[src/rtl/bin_to_bcd_display_if.sv]
// Request/result and display-pin bundle for bin_to_bcd_display.
// master = the block requesting conversions, slave = the converter itself.
interface bin_to_bcd_display_if #(
    parameter int BIN_W  = 8,
    parameter int DIGITS = 3
);
    logic                  start;
    logic [BIN_W-1:0]      bin_in;
    logic                  busy;
    logic                  done;
    logic                  ovf;
    logic [4*DIGITS-1:0]   bcd_out;
    logic [6:0]            seg;
    logic [DIGITS-1:0]     an;

    modport master (
        output start, bin_in,
        input  busy, done, ovf, bcd_out, seg, an
    );

    modport slave (
        input  start, bin_in,
        output busy, done, ovf, bcd_out, seg, an
    );
endinterface

[src/rtl/bin_to_bcd_display.sv]
// Iterative double-dabble binary-to-BCD converter with a multiplexed common-anode 7-seg scanner.
// Optional macro LEADING_ZERO_BLANK_EN blanks leading zero digits (never digit 0, never on overflow).
module bin_to_bcd_display #(
    parameter int BIN_W    = 8,
    parameter int DIGITS   = 3,
    parameter int SCAN_DIV = 50000
) (
    input  logic                 clk,
    input  logic                 rst_n,
    bin_to_bcd_display_if.slave  bus
);
    localparam int BCD_W  = 4 * DIGITS;
    localparam int CNT_W  = $clog2(BIN_W + 1);
    localparam int SCAN_W = (SCAN_DIV > 1) ? $clog2(SCAN_DIV) : 1;
    localparam int IDX_W  = (DIGITS > 1) ? $clog2(DIGITS) : 1;

    typedef enum logic [1:0] {S_IDLE, S_SHIFT, S_DONE} state_t;

    state_t             r_state, w_next_state;
    logic [BIN_W-1:0]   r_bin;
    logic [BCD_W-1:0]   r_scratch;
    logic [BCD_W-1:0]   w_adj;
    logic               r_sticky;
    logic [CNT_W-1:0]   r_shift_cnt;
    logic [BCD_W-1:0]   r_bcd;
    logic               r_ovf;
    logic               r_done;

    logic [SCAN_W-1:0]  r_scan_cnt;
    logic [IDX_W-1:0]   r_idx;
    logic [3:0]         w_digit;
    logic [DIGITS-1:0]  w_an;
    logic               w_blank;
    logic [6:0]         r_seg;
    logic [DIGITS-1:0]  r_an;

    function automatic logic [6:0] seg_of(input logic [3:0] d);
        case (d)
            4'd0:    seg_of = 7'b1000000;
            4'd1:    seg_of = 7'b1111001;
            4'd2:    seg_of = 7'b0100100;
            4'd3:    seg_of = 7'b0110000;
            4'd4:    seg_of = 7'b0011001;
            4'd5:    seg_of = 7'b0010010;
            4'd6:    seg_of = 7'b0000010;
            4'd7:    seg_of = 7'b1111000;
            4'd8:    seg_of = 7'b0000000;
            4'd9:    seg_of = 7'b0010000;
            default: seg_of = 7'b1111111;
        endcase
    endfunction

    // NOTE: state registers use non-blocking (<=) so every flop samples pre-edge values.
    always_ff @(posedge clk or negedge rst_n) begin
        if (!rst_n) r_state <= S_IDLE;
        else        r_state <= w_next_state;
    end

    // NOTE: combinational blocks assign defaults first so no path leaves a signal unassigned (no latch).
    always_comb begin
        w_next_state = r_state;
        unique case (r_state)
            S_IDLE:  if (bus.start) w_next_state = S_SHIFT;
            S_SHIFT: if (r_shift_cnt == CNT_W'(BIN_W - 1)) w_next_state = S_DONE;
            S_DONE:  w_next_state = S_IDLE;
            default: w_next_state = S_IDLE;
        endcase
    end

    // Add-3 correction applied to every nibble before the shift.
    always_comb begin
        w_adj = r_scratch;
        for (int i = 0; i < DIGITS; i++) begin
            if (r_scratch[4*i +: 4] >= 4'd5)
                w_adj[4*i +: 4] = r_scratch[4*i +: 4] + 4'd3;
        end
    end

    always_ff @(posedge clk or negedge rst_n) begin
        if (!rst_n) begin
            r_bin       <= '0;
            r_scratch   <= '0;
            r_sticky    <= 1'b0;
            r_shift_cnt <= '0;
            r_bcd       <= '0;
            r_ovf       <= 1'b0;
            r_done      <= 1'b0;
        end else begin
            r_done <= 1'b0;
            unique case (r_state)
                S_IDLE: begin
                    if (bus.start) begin
                        r_bin       <= bus.bin_in;
                        r_scratch   <= '0;
                        r_sticky    <= 1'b0;
                        r_shift_cnt <= '0;
                    end
                end
                S_SHIFT: begin
                    r_scratch   <= {w_adj[BCD_W-2:0], r_bin[BIN_W-1]};
                    r_bin       <= r_bin << 1;
                    r_sticky    <= r_sticky | w_adj[BCD_W-1];
                    r_shift_cnt <= r_shift_cnt + CNT_W'(1);
                end
                S_DONE: begin
                    r_bcd  <= r_scratch;
                    r_ovf  <= r_sticky;
                    r_done <= 1'b1;
                end
                default: ;
            endcase
        end
    end

    always_ff @(posedge clk or negedge rst_n) begin
        if (!rst_n) begin
            r_scan_cnt <= '0;
            r_idx      <= '0;
        end else if (r_scan_cnt == SCAN_W'(SCAN_DIV - 1)) begin
            r_scan_cnt <= '0;
            r_idx      <= (r_idx == IDX_W'(DIGITS - 1)) ? '0 : r_idx + IDX_W'(1);
        end else begin
            r_scan_cnt <= r_scan_cnt + SCAN_W'(1);
        end
    end

    always_comb begin
        w_digit = 4'd0;
        w_an    = '1;
        for (int i = 0; i < DIGITS; i++) begin
            if (IDX_W'(i) == r_idx) begin
                w_digit = r_bcd[4*i +: 4];
                w_an[i] = 1'b0;
            end
        end
    end

`ifdef LEADING_ZERO_BLANK_EN
    // Walk down from the top digit; a digit is blank only if it and everything above it is zero.
    always_comb begin
        logic hi_nz;
        hi_nz   = 1'b0;
        w_blank = 1'b0;
        for (int i = DIGITS - 1; i >= 1; i--) begin
            hi_nz = hi_nz | (r_bcd[4*i +: 4] != 4'd0);
            if (IDX_W'(i) == r_idx) w_blank = !hi_nz && !r_ovf;
        end
    end
`else
    assign w_blank = 1'b0;
`endif

    always_ff @(posedge clk or negedge rst_n) begin
        if (!rst_n) begin
            r_seg <= 7'b1111111;
            r_an  <= '1;
        end else begin
            r_seg <= w_blank ? 7'b1111111 : seg_of(w_digit);
            r_an  <= w_an;
        end
    end

    assign bus.busy    = (r_state == S_SHIFT);
    assign bus.done    = r_done;
    assign bus.ovf     = r_ovf;
    assign bus.bcd_out = r_bcd;
    assign bus.seg     = r_seg;
    assign bus.an      = r_an;

endmodule

[src/flat_wrapper.sv]
// flat-port wrapper written by rule: the top's interface ports become plain ports
module bin_to_bcd_display_flat 
#(
    parameter int BIN_W    = 8,
    parameter int DIGITS   = 3,
    parameter int SCAN_DIV = 50000
)
  (clk, rst_n, bus_start, bus_bin_in, bus_busy, bus_done, bus_ovf, bus_bcd_out, bus_seg, bus_an);
  bin_to_bcd_display_if #(.BIN_W(BIN_W), .DIGITS(DIGITS)) bus_i ();
  input  logic clk;
  input  logic rst_n;
  input wire logic [$bits(bus_i.start)-1:0] bus_start;
  input wire logic [$bits(bus_i.bin_in)-1:0] bus_bin_in;
  output wire logic [$bits(bus_i.busy)-1:0] bus_busy;
  output wire logic [$bits(bus_i.done)-1:0] bus_done;
  output wire logic [$bits(bus_i.ovf)-1:0] bus_ovf;
  output wire logic [$bits(bus_i.bcd_out)-1:0] bus_bcd_out;
  output wire logic [$bits(bus_i.seg)-1:0] bus_seg;
  output wire logic [$bits(bus_i.an)-1:0] bus_an;
  assign bus_i.start = bus_start;
  assign bus_i.bin_in = bus_bin_in;
  assign bus_busy = bus_i.busy;
  assign bus_done = bus_i.done;
  assign bus_ovf = bus_i.ovf;
  assign bus_bcd_out = bus_i.bcd_out;
  assign bus_seg = bus_i.seg;
  assign bus_an = bus_i.an;
  bin_to_bcd_display #(.BIN_W(BIN_W), .DIGITS(DIGITS), .SCAN_DIV(SCAN_DIV)) u_core (.clk(clk), .rst_n(rst_n), .bus(bus_i));
endmodule
[config.mk]
export PLATFORM = asap7
export DESIGN_NAME = bin_to_bcd_display_flat
export DESIGN_NICKNAME = d
export VERILOG_FILES = /design/src/rtl/bin_to_bcd_display_if.sv /design/src/rtl/bin_to_bcd_display.sv /design/src/flat_wrapper.sv
export SDC_FILE = /design/constraint.sdc
export NUM_CORES = 1
export LEC_CHECK = 0
export BUFFER_PORTS_ARGS = -buffer_cell BUFx2_ASAP7_75t_R
export CAP_MARGIN = 20
export CORE_MARGIN = 0.75
export CORE_UTILIZATION = 64
export CORNER = TC
export CTS_CLUSTER_DIAMETER = 30
export DETAILED_ROUTE_END_ITERATION = 8
export PLACE_DENSITY = 0.92
export SYNTH_ARGS = -nofsm -noshare
export SYNTH_HDL_FRONTEND = slang
export SYNTH_SLANG_ARGS = --single-unit
[constraint.sdc]
# times in ps, capacitances in fF
create_clock -name clk -period 479 [get_ports clk]
set_clock_uncertainty 20 [all_clocks]
set_input_delay 95.8 -clock clk [delete_from_list [all_inputs] [get_ports clk]]
set_output_delay 95.8 -clock clk [all_outputs]
set_load 1 [all_outputs]
Word level (Yosys, flattened, before mapping)
Memory sizes are Yosys's and may differ from the RTL's. A register that Yosys moved wholly into a read port is not among the register bits.
Cells that the tools add are included.
{"block": "word_totals", "ff_bits": 62, "rom_bits": 112, "output_inout_bits": 25, "wordCells": 60, "mem_count": 1}
{"memory": "(name not given)", "words": 16, "word_bits": 7, "read_ports": 1, "rd_ports_with_merged_regs": 1, "write_ports": 0, "line_no": "bin_to_bcd_display.sv:38", "rtl": "case (d)"}
{"block": "op_classes", "add_sub_neg": 6, "magnitude_cmp": 3, "n_eq_ne": 9, "n_mux": 23, "bitwise_logic": 1, "reduce_logical": 6}
{"operator": "$mux W4", "count": 7}
{"operator": "$pmux W12 S2", "count": 1}
{"operator": "$add A16 B1 Y16 const B", "count": 1}
{"operator": "$eq A16 B16 Y1 const B", "count": 1}
{"operator": "$mux W16", "count": 1}
{"operator": "$pmux W8 S2", "count": 1}
{"operator": "$add A4 B2 Y4 const B", "count": 3}
{"operator": "$ge A4 B3 Y1 const B", "count": 3}
{"operator": "$mux W12", "count": 1}
{"operator": "$mux W8", "count": 1}
{"operator": "$pmux W4 S2", "count": 1}
{"operator": "$mux W2", "count": 3}
{"operator": "$mux W1", "count": 5}
{"operator": "$add A4 B1 Y4 const B", "count": 1}
{"operator": "$eq A2 B2 Y1 const B", "count": 2}
{"operator": "$eq A4 B3 Y1 const B", "count": 1}
{"operator": "$logic_not A2 Y1", "count": 2}
{"operator": "$pmux W2 S2", "count": 1}
{"operator": "$reduce_and A2 Y1", "count": 2}
{"operator": "$add A2 B1 Y2 const B", "count": 1}
{"operator": "$eq A1 B2 Y1 const A", "count": 1}
{"operator": "$eq A2 B1 Y1 const B", "count": 1}
{"operator": "$eq A2 B2 Y1 const A", "count": 1}
{"operator": "$ne A2 B1 Y1 const B", "count": 1}
{"operator": "other kinds (5)", "count": 5}

Logic depth before layout (Yosys ltp)
Gate-level depths: netlist of run 1.
{"block": "depth", "ltp_word": 4, "ltp_mapped": 7, "mapped_depth_nobuf": 6}

Worst setup path after synthesis of run 1
No wires, ideal clock.
{"block": "synth_timing", "path_type": "register to register", "start": "register u_core.r_scan_cnt[1]", "end": "register u_core.r_scan_cnt[15]", "setup_ps": 18.6, "arrival_ps": 289.3, "setup_slack_ps": 151.2, "path_stages_with_launch": 6, "path_buffers": 0, "path_cell_list": "DFFASRHQNx1 -> OR5x1 -> OR5x1 -> OR3x1 -> XOR2x2 -> AND2x4"}
{"block": "synth_between", "elab_chain_len": 2}
{"element": "start, declared", "line_no": "bin_to_bcd_display.sv:29", "rtl": "logic [SCAN_W-1:0] r_scan_cnt;"}
{"element": "start signal, assigned", "line_no": "bin_to_bcd_display.sv:123", "rtl": "r_scan_cnt <= r_scan_cnt + SCAN_W'(1);"}
{"element": "$add A16 B1 Y16 / $eq A16 B16 Y1 (equally long branches)", "line_no": "bin_to_bcd_display.sv:123, bin_to_bcd_display.sv:119"}
{"element": "$mux W16 *", "line_no": "bin_to_bcd_display.sv:119", "rtl": "end else if (r_scan_cnt == SCAN_W'(SCAN_DIV - 1)) begin"}
Every way passes the cells marked *; elsewhere a longest branch is shown, timed or not.
A chain may end at the register's enable or synchronous reset.

Worst setup path in the final report of run 1
{"block": "layout_timing", "start": "register u_core.r_state[0]", "end": "output port bus_busy"}
{"block": "layout_between", "elab_chain_len": 1}
{"element": "start, declared", "line_no": "bin_to_bcd_display.sv:19", "rtl": "state_t r_state, w_next_state;"}
{"element": "start signal, assigned", "line_no": "bin_to_bcd_display.sv:56", "rtl": "else r_state <= w_next_state;"}
{"element": "$eq A2 B1 Y1", "line_no": "bin_to_bcd_display.sv:163", "rtl": "assign bus.busy = (r_state == S_SHIFT);"}
{"element": "end, declared", "line_no": "flat_wrapper.sv:14", "rtl": "output wire logic [$bits(bus_i.busy)-1:0] bus_busy;"}
Every way passes these cells.

==> flow_metrics.py, run 1 <==
metrics = {
    "outcome": {
        "outcome": "finished, final reports clean",
    },
    "route": {
        "ant_nets": 0,
        "drcViolationCount": 0,
        "drt_iter0_markers": 44,
        "drt-total-wl_um": 789,
        "firstDrtPassIters": 5,
        "routed_wire_length_per_instance_um": 1.581,
        "route.vias.total": 3313,
        "viasPerCell": 6.639,
    },
    "power": {
        "share_clk_of_total_power_pct": 15.9,
        "design_power_total_mw": 0.6960,
        "power.leakage_nw": 36.99,
        "powerDensity_mw_per_mm2": 11970,
        "p_int_mw": 0.4341,
        "sequentialPowerShare_pct": 39.4,
        "switching_share_pct": 37.62,
        "comb_power_share_pct": 44.7,
        "power.switching_mw": 0.2618,
        "peakVddDrop_mv": 3.156,
    },
    "synthesis": {
        "synth_async_sr_flop_share_pct": 100.0,
        "postSynthRegisterBits": 69,
        "synth_cell_types": 28,
        "ys_seq_area_share_pct": 51.80,
        "yosysWarnings": 1,
        "synth_top_area_share_pct": 51.80,
        "synthesis.area_per_instance_sq_um": 0.1503,
        "synth.most_common_cell": "DFFASRHQNx1_ASAP7_75t_R",
        "synthCells": 336,
        "netlist_area_sq_um": 50.49,
        "synth_flop_cell": "DFFASRHQNx1_ASAP7_75t_R",
        "synth.top_cells.by_area": "DFFASRHQNx1_ASAP7_75t_R, NAND2x1_ASAP7_75t_R, AO21x1_ASAP7_75t_R, OA21x2_ASAP7_75t_R, INVx1_ASAP7_75t_R",
        "post_synth_most_frequent_cells": "DFFASRHQNx1_ASAP7_75t_R, INVx1_ASAP7_75t_R, NAND2x1_ASAP7_75t_R",
        "synth_top_area_cell": "DFFASRHQNx1_ASAP7_75t_R",
    },
    "placement": {
        "dp_cells": 484,
        "dp.final_hpwl_um": 561.9,
        "place.port_buffers": 35,
        "area_after_dpl_sq_um": 56.53,
        "gp_congestion": 0.5566,
    },
    "critical_path": {
        "launch_point_of_the_worst_reg_to_reg_path": "u_core.r_scan_cnt[1]",
        "crit_type": "reg2out",
        "reg_to_reg_setup_timing_slack_ps": 132,
        "critical_path.endpoint_type": "output port",
        "required_ps": 363,
        "worst_r2r_path_depth": 5,
        "worst_ep_arrival_time_ps": 267,
        "reg2reg_to": "u_core.r_scan_cnt[15]",
        "cp_max_fo": 9,
        "type_of_element_launching_the_critical_path": "flop",
    },
    "global_routing": {
        "first_global_vias": 3115,
        "grt_overflow": 0,
        "grt_start_max_net_pins": 52,
        "grt_use_total_pct": 9.487,
        "grt_pass1_wl_um": 1356,
    },
    "cts": {
        "postCtsSetupRepairBufs": 0,
        "post_cts_hold_buffer_count": 0,
        "clockBufferDepth": 2,
        "clk_transition_reported_paths_ps": 33,
        "worst_skew_pair.late_latency_ps": 64,
        "clock_tree_from_tritoncts": "built",
        "clock_tree.htree_level_count": 3,
        "cts-root-buf": "BUFx2_ASAP7_75t_R",
        "tritoncts_num_sinks": 69,
        "cts_repair_resize_count": 0,
        "number_of_buffers_created_by_cts": 9,
    },
    "floorplanning": {
        "num_io_pins": 36,
        "cell_row_count": 32,
        "placeableCoreArea_sq_um": 76.52,
        "floorplan.die.height_um": 10.38,
        "die_width_um": 10.38,
        "initial_core_util_pct": 65.99,
        "die_ar_sq_um": 107.8,
    },
    "timing": {
        "final_report_hold_violation_count": 0,
        "drv_slew": 0,
        "clock.fmax_mhz": 2610,
        "worst_pin_slew_ps": 174.8,
        "report.final.setup_viol": 0,
        "final.period_utilization_pct": 79.97,
        "layout_min_cycle_time_ps": 383.1,
        "rsz_0062_raised_after_global_routing": "false",
        "totalNegativeSetupSlack_ps": 0,
        "slew_headroom_pct": 45.36,
    },
    "final_layout": {
        "antenna_cells_inserted": 0,
        "area_growth_pct": 15.13,
        "final_util_pct": 75.97,
        "final_layout_size_suffix_gt1_share_pct": 24.83,
        "layout.nets": 442,
        "post_layout_nonfiller_instances": 499,
        "finish.instance_area_sq_um": 58.13,
    },
    "min_path": {
        "hold_path_class": "in2async",
    },
    "flow_run": {
        "max_cap_violations": 0,
    },
}
==> sequential cells by signal (all words and copies together), names as in the netlist <==
| name | count |
|---|---|
| u_core.r_sticky | 1 |
| u_core.bus.bcd_out | 12 |
| u_core.r_state | 2 |
| u_core.bus.seg | 7 |
| u_core.r_bin | 8 |
| u_core.r_idx | 2 |
| u_core.bus.done | 1 |
| u_core.r_scan_cnt | 16 |
| u_core.r_scratch | 12 |
| u_core.bus.ovf | 1 |
| u_core.bus.an | 3 |
| u_core.r_shift_cnt | 4 |
==> layout make-up <==
class | instances | area [sq um]
clock buffers | 15 | 1.604
fillers | 359 | 18.39
inverters | 47 | 2.056
multi-input cells | 198 | 20.70
flip-flops and latches | 69 | 26.16
well taps | 64 | 1.866
tie cells | 69 | 3.018
repair buffers | 37 | 2.726
==> stage by stage <==
stage	hold slack (ps)	setup WS, ps
2_1_floorplan	35.05	151.2
3_3_place_gp	36.42	146.8
3_5_place_dp	37.26	142.1
4_1_cts	17.42	95.78
5_1_grt	13.57	82.43
6_report	15.63	95.93
==> worst max-delay path, stage by stage, from the launching register on <==
cell                     delay [ps]
DFFASRHQNx1_ASAP7_75t_R          78
INVx1_ASAP7_75t_R                46
NAND2x1_ASAP7_75t_R              20
INVx1_ASAP7_75t_R                32
BUFx2_ASAP7_75t_R                29
==> worst max-delay path by stage <==
stage / to / depth (start not counted) / from / slack (ps)
6_report: bus_busy / 4 / u_core.r_state[0] / 96
5_1_grt: bus_busy / 4 / u_core.r_state[0] / 82
4_1_cts: bus_busy / 4 / u_core.r_state[0] / 96
3_5_place_dp: u_core.r_scan_cnt[15] / 5 / u_core.r_scan_cnt[0] / 142
3_3_place_gp: u_core.r_scan_cnt[15] / 5 / u_core.r_scan_cnt[1] / 147
2_1_floorplan: u_core.r_scan_cnt[15] / 5 / u_core.r_scan_cnt[1] / 151
==> layout by cell type (no fill, tap or decap), types with 6 or more instances in the layout <==
cell / n
DFFASRHQNx1_ASAP7_75t_R: 69
TIEHIx1_ASAP7_75t_R: 69
INVx1_ASAP7_75t_R: 47
BUFx2_ASAP7_75t_R: 45
NAND2x1_ASAP7_75t_R: 35
AO21x1_ASAP7_75t_R: 27
OA21x2_ASAP7_75t_R: 21
OR3x1_ASAP7_75t_R: 16
OAI21x1_ASAP7_75t_R: 14
OA211x2_ASAP7_75t_R: 14
AOI21x1_ASAP7_75t_R: 12
AND3x1_ASAP7_75t_R: 9
XNOR2x2_ASAP7_75t_R: 7
NOR2x1_ASAP7_75t_R: 6
OAI22x1_ASAP7_75t_R: 6
==> per-layer routing <==
metal / up-vias / wire [um] / GRT usage, %
M1: 1237 / - / -
M2: 1855 / 270 / 20.78
M3: 187 / 417 / 19.69
M4: 34 / 82 / 2.717
M5: 0 / 19 / 3.260
M6: 0 / 0 / 0
M7: - / 0 / 0
==> power by group through the flow <==
stage	combinational [mW]	sequential (mW)	clock [mW]
detailed placement	0.311	0.279	0
global route	0.328	0.278	0.116
finish	0.311	0.274	0.110
floorplan	0.290	0.252	0
CTS	0.312	0.274	0.111
global placement	0.305	0.277	0
==> logic make-up (layout without fill, tap and decap cells) <==
| group | after synthesis | in the layout | share of synthesized area, % |
|---|---|---|---|
| simple gates | 86 | 86 | 15.62 |
| buf+inv | 68 | 99 | 7.104 |
| compound gates | 100 | 100 | 21.54 |
| xor+xnor | 12 | 12 | 3.841 |
| flops | 69 | 69 | 51.80 |
| other cells | 1 | 69 | 0.08663 |
Power figures use the tool's default switching activity.
==> inputs of run 2 (changes only) <==
CORE_UTILIZATION = 54   (was 64)
PLACE_DENSITY = 0.83   (was 0.92)
clock period = 340 ps   (was 479 ps; I/O delays follow)
==> run 2 against run 1 <==
Net effect: cell area is 1.7% higher; sequential power is 39% higher; sequential cell count stayed put; critical path type unchanged; largest power group unchanged; power is 39% higher; routed wire length is 0.63% lower.
==> flow_metrics.py, run 2 (same netlist as run 1, synthesis figures left out) <==
metrics = {
    "power": {
        "switching_share_pct": 38.22,
        "peakVddDrop_mv": 5.834,
        "powerDensity_mw_per_mm2": 16350,
        "share_clk_of_total_power_pct": 13.7,
        "design_power_total_mw": 0.9671,
        "power.switching_mw": 0.3696,
        "p_int_mw": 0.5974,
        "sequentialPowerShare_pct": 39.5,
        "comb_power_share_pct": 46.8,
        "power.leakage_nw": 38.57,
    },
    "final_layout": {
        "layout.cells.most_common_list": "DFFASRHQNx1_ASAP7_75t_R, TIEHIx1_ASAP7_75t_R, BUFx2_ASAP7_75t_R",
        "antenna_cells_inserted": 0,
        "final_util_pct": 65.10,
        "area_growth_pct": 17.12,
        "largest_register": "u_core.r_scan_cnt",
        "post_layout_nonfiller_instances": 518,
        "finish.instance_area_sq_um": 59.14,
        "largest_register_ffs": 16,
        "final_layout_size_suffix_gt1_share_pct": 27.46,
        "layout.nets": 455,
    },
    "route": {
        "routed_wire_length_per_instance_um": 1.514,
        "drt-total-wl_um": 784,
        "route.vias.total": 3269,
        "firstDrtPassIters": 4,
        "ant_nets": 0,
        "drcViolationCount": 0,
        "drt_iter0_markers": 76,
        "viasPerCell": 6.311,
    },
    "cts": {
        "tritoncts_num_sinks": 69,
        "clock_tree.htree_level_count": 3,
        "number_of_buffers_created_by_cts": 9,
        "clk_transition_reported_paths_ps": 32,
        "clock_tree_from_tritoncts": "built",
        "cts-root-buf": "BUFx2_ASAP7_75t_R",
        "worst_skew_pair.late_latency_ps": 62,
        "clockBufferDepth": 2,
    },
    "critical_path": {
        "worstPathBufferInverterCount": 3,
        "timing.critical_path.to": "bus_busy",
        "critical_path.endpoint_type": "output port",
        "setup.worst_path.start": "u_core.r_state[0]",
        "crit_type": "reg2out",
        "path_common_cell": "INVx2_ASAP7_75t_R",
        "reg_to_reg_setup_timing_slack_ps": 26,
        "cpMaxStageDelayCell": "DFFASRHQNx1_ASAP7_75t_R",
        "reg2reg_to": "u_core.r_scan_cnt[13]",
        "cp_max_fo": 9,
        "type_of_element_launching_the_critical_path": "flop",
        "crit_path_cell_trace": "INVx2 > NAND2x1 > INVx2 > BUFx2",
        "cpLargestDelayFamily": "buffers and inverters",
        "critical-path-max-stage-delay_ps": 71,
        "launch_point_of_the_worst_reg_to_reg_path": "u_core.r_scan_cnt[3]",
        "required_ps": 252,
        "worst_r2r_path_depth": 5,
        "crit_cells": 4,
        "worst_ep_arrival_time_ps": 232,
    },
    "floorplanning": {
        "die_width_um": 11.17,
        "cell_row_count": 35,
        "floorplan.die.height_um": 11.17,
        "num_io_pins": 36,
        "initial_core_util_pct": 55.59,
        "placeableCoreArea_sq_um": 90.83,
        "die_ar_sq_um": 124.7,
    },
    "placement": {
        "area_after_dpl_sq_um": 57.49,
        "place.port_buffers": 35,
        "dp.final_hpwl_um": 585.1,
        "dp_cells": 499,
        "gp_congestion": 0.5477,
    },
    "timing": {
        "totalNegativeSetupSlack_ps": 0,
        "worst_pin_slew_ps": 120.3,
        "final.period_utilization_pct": 94.13,
        "layout_min_cycle_time_ps": 320.1,
        "slew_headroom_pct": 62.40,
        "clock.fmax_mhz": 3125,
        "drv_slew": 0,
        "rsz_0062_raised_after_global_routing": "false",
        "final_report_hold_violation_count": 0,
        "report.final.setup_viol": 0,
    },
    "outcome": {
        "outcome": "finished, final reports clean",
    },
    "global_routing": {
        "first_global_vias": 2935,
        "grt_use_total_pct": 8.179,
        "grt_start_max_net_pins": 31,
        "grt_overflow": 0,
        "grt_pass1_wl_um": 1320,
    },
    "min_path": {
        "hold_path_class": "in2reg",
        "hold_path_startpoint": "bus_bin_in[0]",
    },
    "flow_run": {
        "max_cap_violations": 0,
    },
}
[run 2: cell types whose count changed in the layout (fill, tap and decap cells not counted), sizes merged]
| cell | previous run | this run |
|---|---|---|
| BUF | 52 | 64 |
| INV | 47 | 48 |
[run 2: how the worst min path moves through the flow]
stage                            end  slack (ps)  depth (start not counted)
floorplan           u_core.bus.an[0]          21                          0
CTS                  u_core.r_idx[1]           1                          2
global placement     u_core.r_bin[5]          36                          1
finish               u_core.r_bin[0]          16                          3
global route         u_core.r_bin[0]           9                          3
detailed placement   u_core.r_bin[6]          38                          1
[run 2: timing repair]
action	in CTS	in global routing
hold endpoints to repair	12	2
setup buffers	2	0
hold buffers	1	1
endpoints found under the setup margin	1	1
gates resized for setup	1	1
[run 2: worst reg2reg max path, stage delays in order, from the launching register on]
cell and delay, ps:
DFFASRHQNx1_ASAP7_75t_R 71, OR5x1_ASAP7_75t_R 63, OR5x1_ASAP7_75t_R 54, BUFx3_ASAP7_75t_R 25, OR3x1_ASAP7_75t_R 34, XNOR2x2_ASAP7_75t_R 30
[run 2: stage by stage]
step / hold slack, ps / worst slack (ps)
4_1_cts: 1.087 / 8.249
6_report: 15.70 / 19.95
3_5_place_dp: 37.77 / 29.25
3_3_place_gp: 36.49 / 32.24
2_1_floorplan: 21.33 / 12.18
5_1_grt: 9.476 / 5.869
[run 2: layout make-up]
cell class	count	area [sq um]
inverter	47	2.085
tap	70	2.041
timing repair buffer	50	3.835
multi-input combinational	198	20.70
tie	69	3.018
fill	452	31.70
clock buffer	14	1.225
sequential	69	26.16
clock inverter	1	0.07290
[run 2: power by group through the flow]
stage          clock network (mW)  logic, mW  registers, mW
2_1_floorplan                   0      0.408          0.356
3_3_place_gp                    0      0.437          0.389
3_5_place_dp                    0      0.446          0.392
4_1_cts                     0.134      0.453          0.382
5_1_grt                     0.141      0.478          0.388
6_report                    0.133      0.452          0.382
[run 2: layer usage]
layer | up-vias | GRT usage (%) | wire length (um)
M4 | 19 | 2.503 | 78
M7 | - | 0 | 0
M1 | 1263 | - | -
M2 | 1811 | 18.25 | 275
M3 | 176 | 16.90 | 413
M5 | 0 | 2.532 | 16
M6 | 0 | 0 | 0
==> inputs of run 3 (changes only) <==
CAP_MARGIN = not set   (was 20)
CORE_UTILIZATION = 64   (was 54)
HOLD_SLACK_MARGIN = 8.0   (was not set)
PLACE_DENSITY = 0.92   (was 0.83)
clock period = 393 ps   (was 340 ps; I/O delays follow)
==> run 3 against run 2 <==
Net effect: global-route usage rose by 1.4 points; utilization up 11 points; non-clock buffer count down 12; routed wire length grew 1.0%; power is 12% lower; critical path depth stayed put.
==> flow_metrics.py, run 3 (same netlist as run 1, synthesis figures left out) <==
metrics = {
    "outcome": {
        "outcome": "finished, final reports clean",
    },
    "route": {
        "ant_nets": 0,
        "m3_length_um": 415,
        "drcViolationCount": 0,
        "drt_iter0_markers": 41,
        "route.vias.total": 3317,
        "drt-total-wl_um": 792,
        "firstDrtPassIters": 4,
        "wl_m4_um": 73,
        "drt-m2-wl_um": 281,
        "viasPerCell": 6.621,
        "routed_wire_length_per_instance_um": 1.581,
    },
    "critical_path": {
        "reg_to_reg_setup_timing_slack_ps": 46,
        "type_of_element_launching_the_critical_path": "flop",
        "path_common_cell": "INVx1_ASAP7_75t_R",
        "worst_r2r_path_depth": 5,
        "cpMaxStageDelayCell": "DFFASRHQNx1_ASAP7_75t_R",
        "launch_point_of_the_worst_reg_to_reg_path": "u_core.r_scan_cnt[1]",
        "reg2reg_to": "u_core.r_scan_cnt[15]",
        "cpLargestDelayFamily": "buffers and inverters",
        "critical-path-max-stage-delay_ps": 79,
        "worst_ep_arrival_time_ps": 272,
        "critical_path.endpoint_type": "output port",
        "crit_path_cell_trace": "INVx1 > NAND2x1 > INVx1 > BUFx2",
        "worstPathBufferInverterCount": 3,
        "crit_type": "reg2out",
        "required_ps": 294,
        "cp_max_fo": 9,
    },
    "power": {
        "design_power_total_mw": 0.8543,
        "powerDensity_mw_per_mm2": 14640,
        "power.leakage_nw": 37.31,
        "peakVddDrop_mv": 3.878,
    },
    "timing": {
        "layout_min_cycle_time_ps": 370.7,
        "final_report_hold_violation_count": 0,
        "worst_pin_slew_ps": 153.3,
        "totalNegativeSetupSlack_ps": 0,
        "drv_slew": 0,
        "rsz_0062_raised_after_global_routing": "false",
        "report.final.setup_viol": 0,
        "hold_ws_ps": 16.24,
        "final.period_utilization_pct": 94.33,
        "slew_headroom_pct": 52.08,
        "clock.fmax_mhz": 2698,
    },
    "cts": {
        "clock_tree_from_tritoncts": "built",
        "clockBufferDepth": 2,
        "worst_skew_pair.late_latency_ps": 64,
        "cts-root-buf": "BUFx2_ASAP7_75t_R",
        "postCtsSetupRepairBufs": 0,
        "clock_tree.htree_level_count": 3,
        "clk_transition_reported_paths_ps": 34,
        "cts_repair_resize_count": 0,
        "tritoncts_num_sinks": 69,
        "number_of_buffers_created_by_cts": 9,
    },
    "floorplanning": {
        "placeableCoreArea_sq_um": 76.52,
        "initial_core_util_pct": 65.99,
        "die_width_um": 10.38,
        "cell_row_count": 32,
        "num_io_pins": 36,
        "die_ar_sq_um": 107.8,
        "floorplan.die.height_um": 10.38,
    },
    "final_layout": {
        "post_layout_nonfiller_instances": 501,
        "layout.cells.most_common_list": "DFFASRHQNx1_ASAP7_75t_R, TIEHIx1_ASAP7_75t_R, INVx1_ASAP7_75t_R",
        "final_layout_size_suffix_gt1_share_pct": 25.17,
        "layout.nets": 443,
        "antenna_cells_inserted": 0,
        "area_growth_pct": 15.59,
        "finish.instance_area_sq_um": 58.36,
        "largest_register": "u_core.r_scan_cnt",
        "largest_register_ffs": 16,
    },
    "min_path": {
        "hold_path_class": "in2async",
    },
    "global_routing": {
        "grt_pass1_wl_um": 1351,
        "grt_overflow": 0,
        "grt_use_total_pct": 9.567,
        "grt_start_max_net_pins": 52,
        "first_global_vias": 2995,
    },
    "placement": {
        "place.port_buffers": 35,
        "area_after_dpl_sq_um": 56.59,
        "dp_cells": 484,
        "dp.final_hpwl_um": 575.6,
        "gp_congestion": 0.5529,
    },
    "flow_run": {
        "max_cap_violations": 0,
    },
}
run 3: layer usage:
layer | GRT usage [%] | vias to the layer above | part of all wire (%)
M1 | - | 1240 | -
M2 | 21.25 | 1852 | 35
M3 | 19.43 | 195 | 52
M4 | 3.052 | 30 | 9.2
M5 | 3.221 | 0 | 2.7
M6 | 0 | 0 | 0
M7 | 0 | - | 0
run 3: how the worst max path moves through the flow:
stage,start,end,depth (start not counted)
3_3_place_gp,u_core.r_scan_cnt[1],u_core.r_scan_cnt[15],5
2_1_floorplan,u_core.r_scan_cnt[1],u_core.r_scan_cnt[15],5
5_1_grt,u_core.r_state[0],bus_busy,4
4_1_cts,u_core.r_state[0],bus_busy,4
6_report,u_core.r_state[0],bus_busy,4
3_5_place_dp,u_core.r_scan_cnt[1],u_core.r_scan_cnt[15],5
run 3: worst register-to-register path: cells and delay by family (launching register included):
family	cells	stage delay, ps
AND/OR/NAND/NOR	4	192
flip-flops	1	82
XOR/XNOR	1	36
run 3: timing repair:
item                                   in CTS  in global routing
setup endpoints to repair                   0                  0
hold buffers                                1                  0
endpoints found under the hold margin       8                  0
run 3: power by group:
part           switching (mW)  internal [mW]
clock network          0.0711         0.0693
logic                   0.188          0.193
registers              0.0646          0.269
run 3: area by class of cell:
class / count / area, sq um
sequential: 69 / 26.16
multi-input combinational: 198 / 20.70
fill: 358 / 18.15
tie: 69 / 3.018
timing repair buffer: 38 / 2.858
inverter: 47 / 2.056
tap: 64 / 1.866
clock buffer: 14 / 1.560
clock inverter: 2 / 0.1458
run 3: metrics by stage:
stage                     utilization (%)  setup WS [ps]
final                               76.28          22.29
after global routing                76.28          5.554
after CTS                           76.28          23.44
after detailed placement            73.95          56.51
after global placement              73.95          60.84
after floorplan                         -          65.18
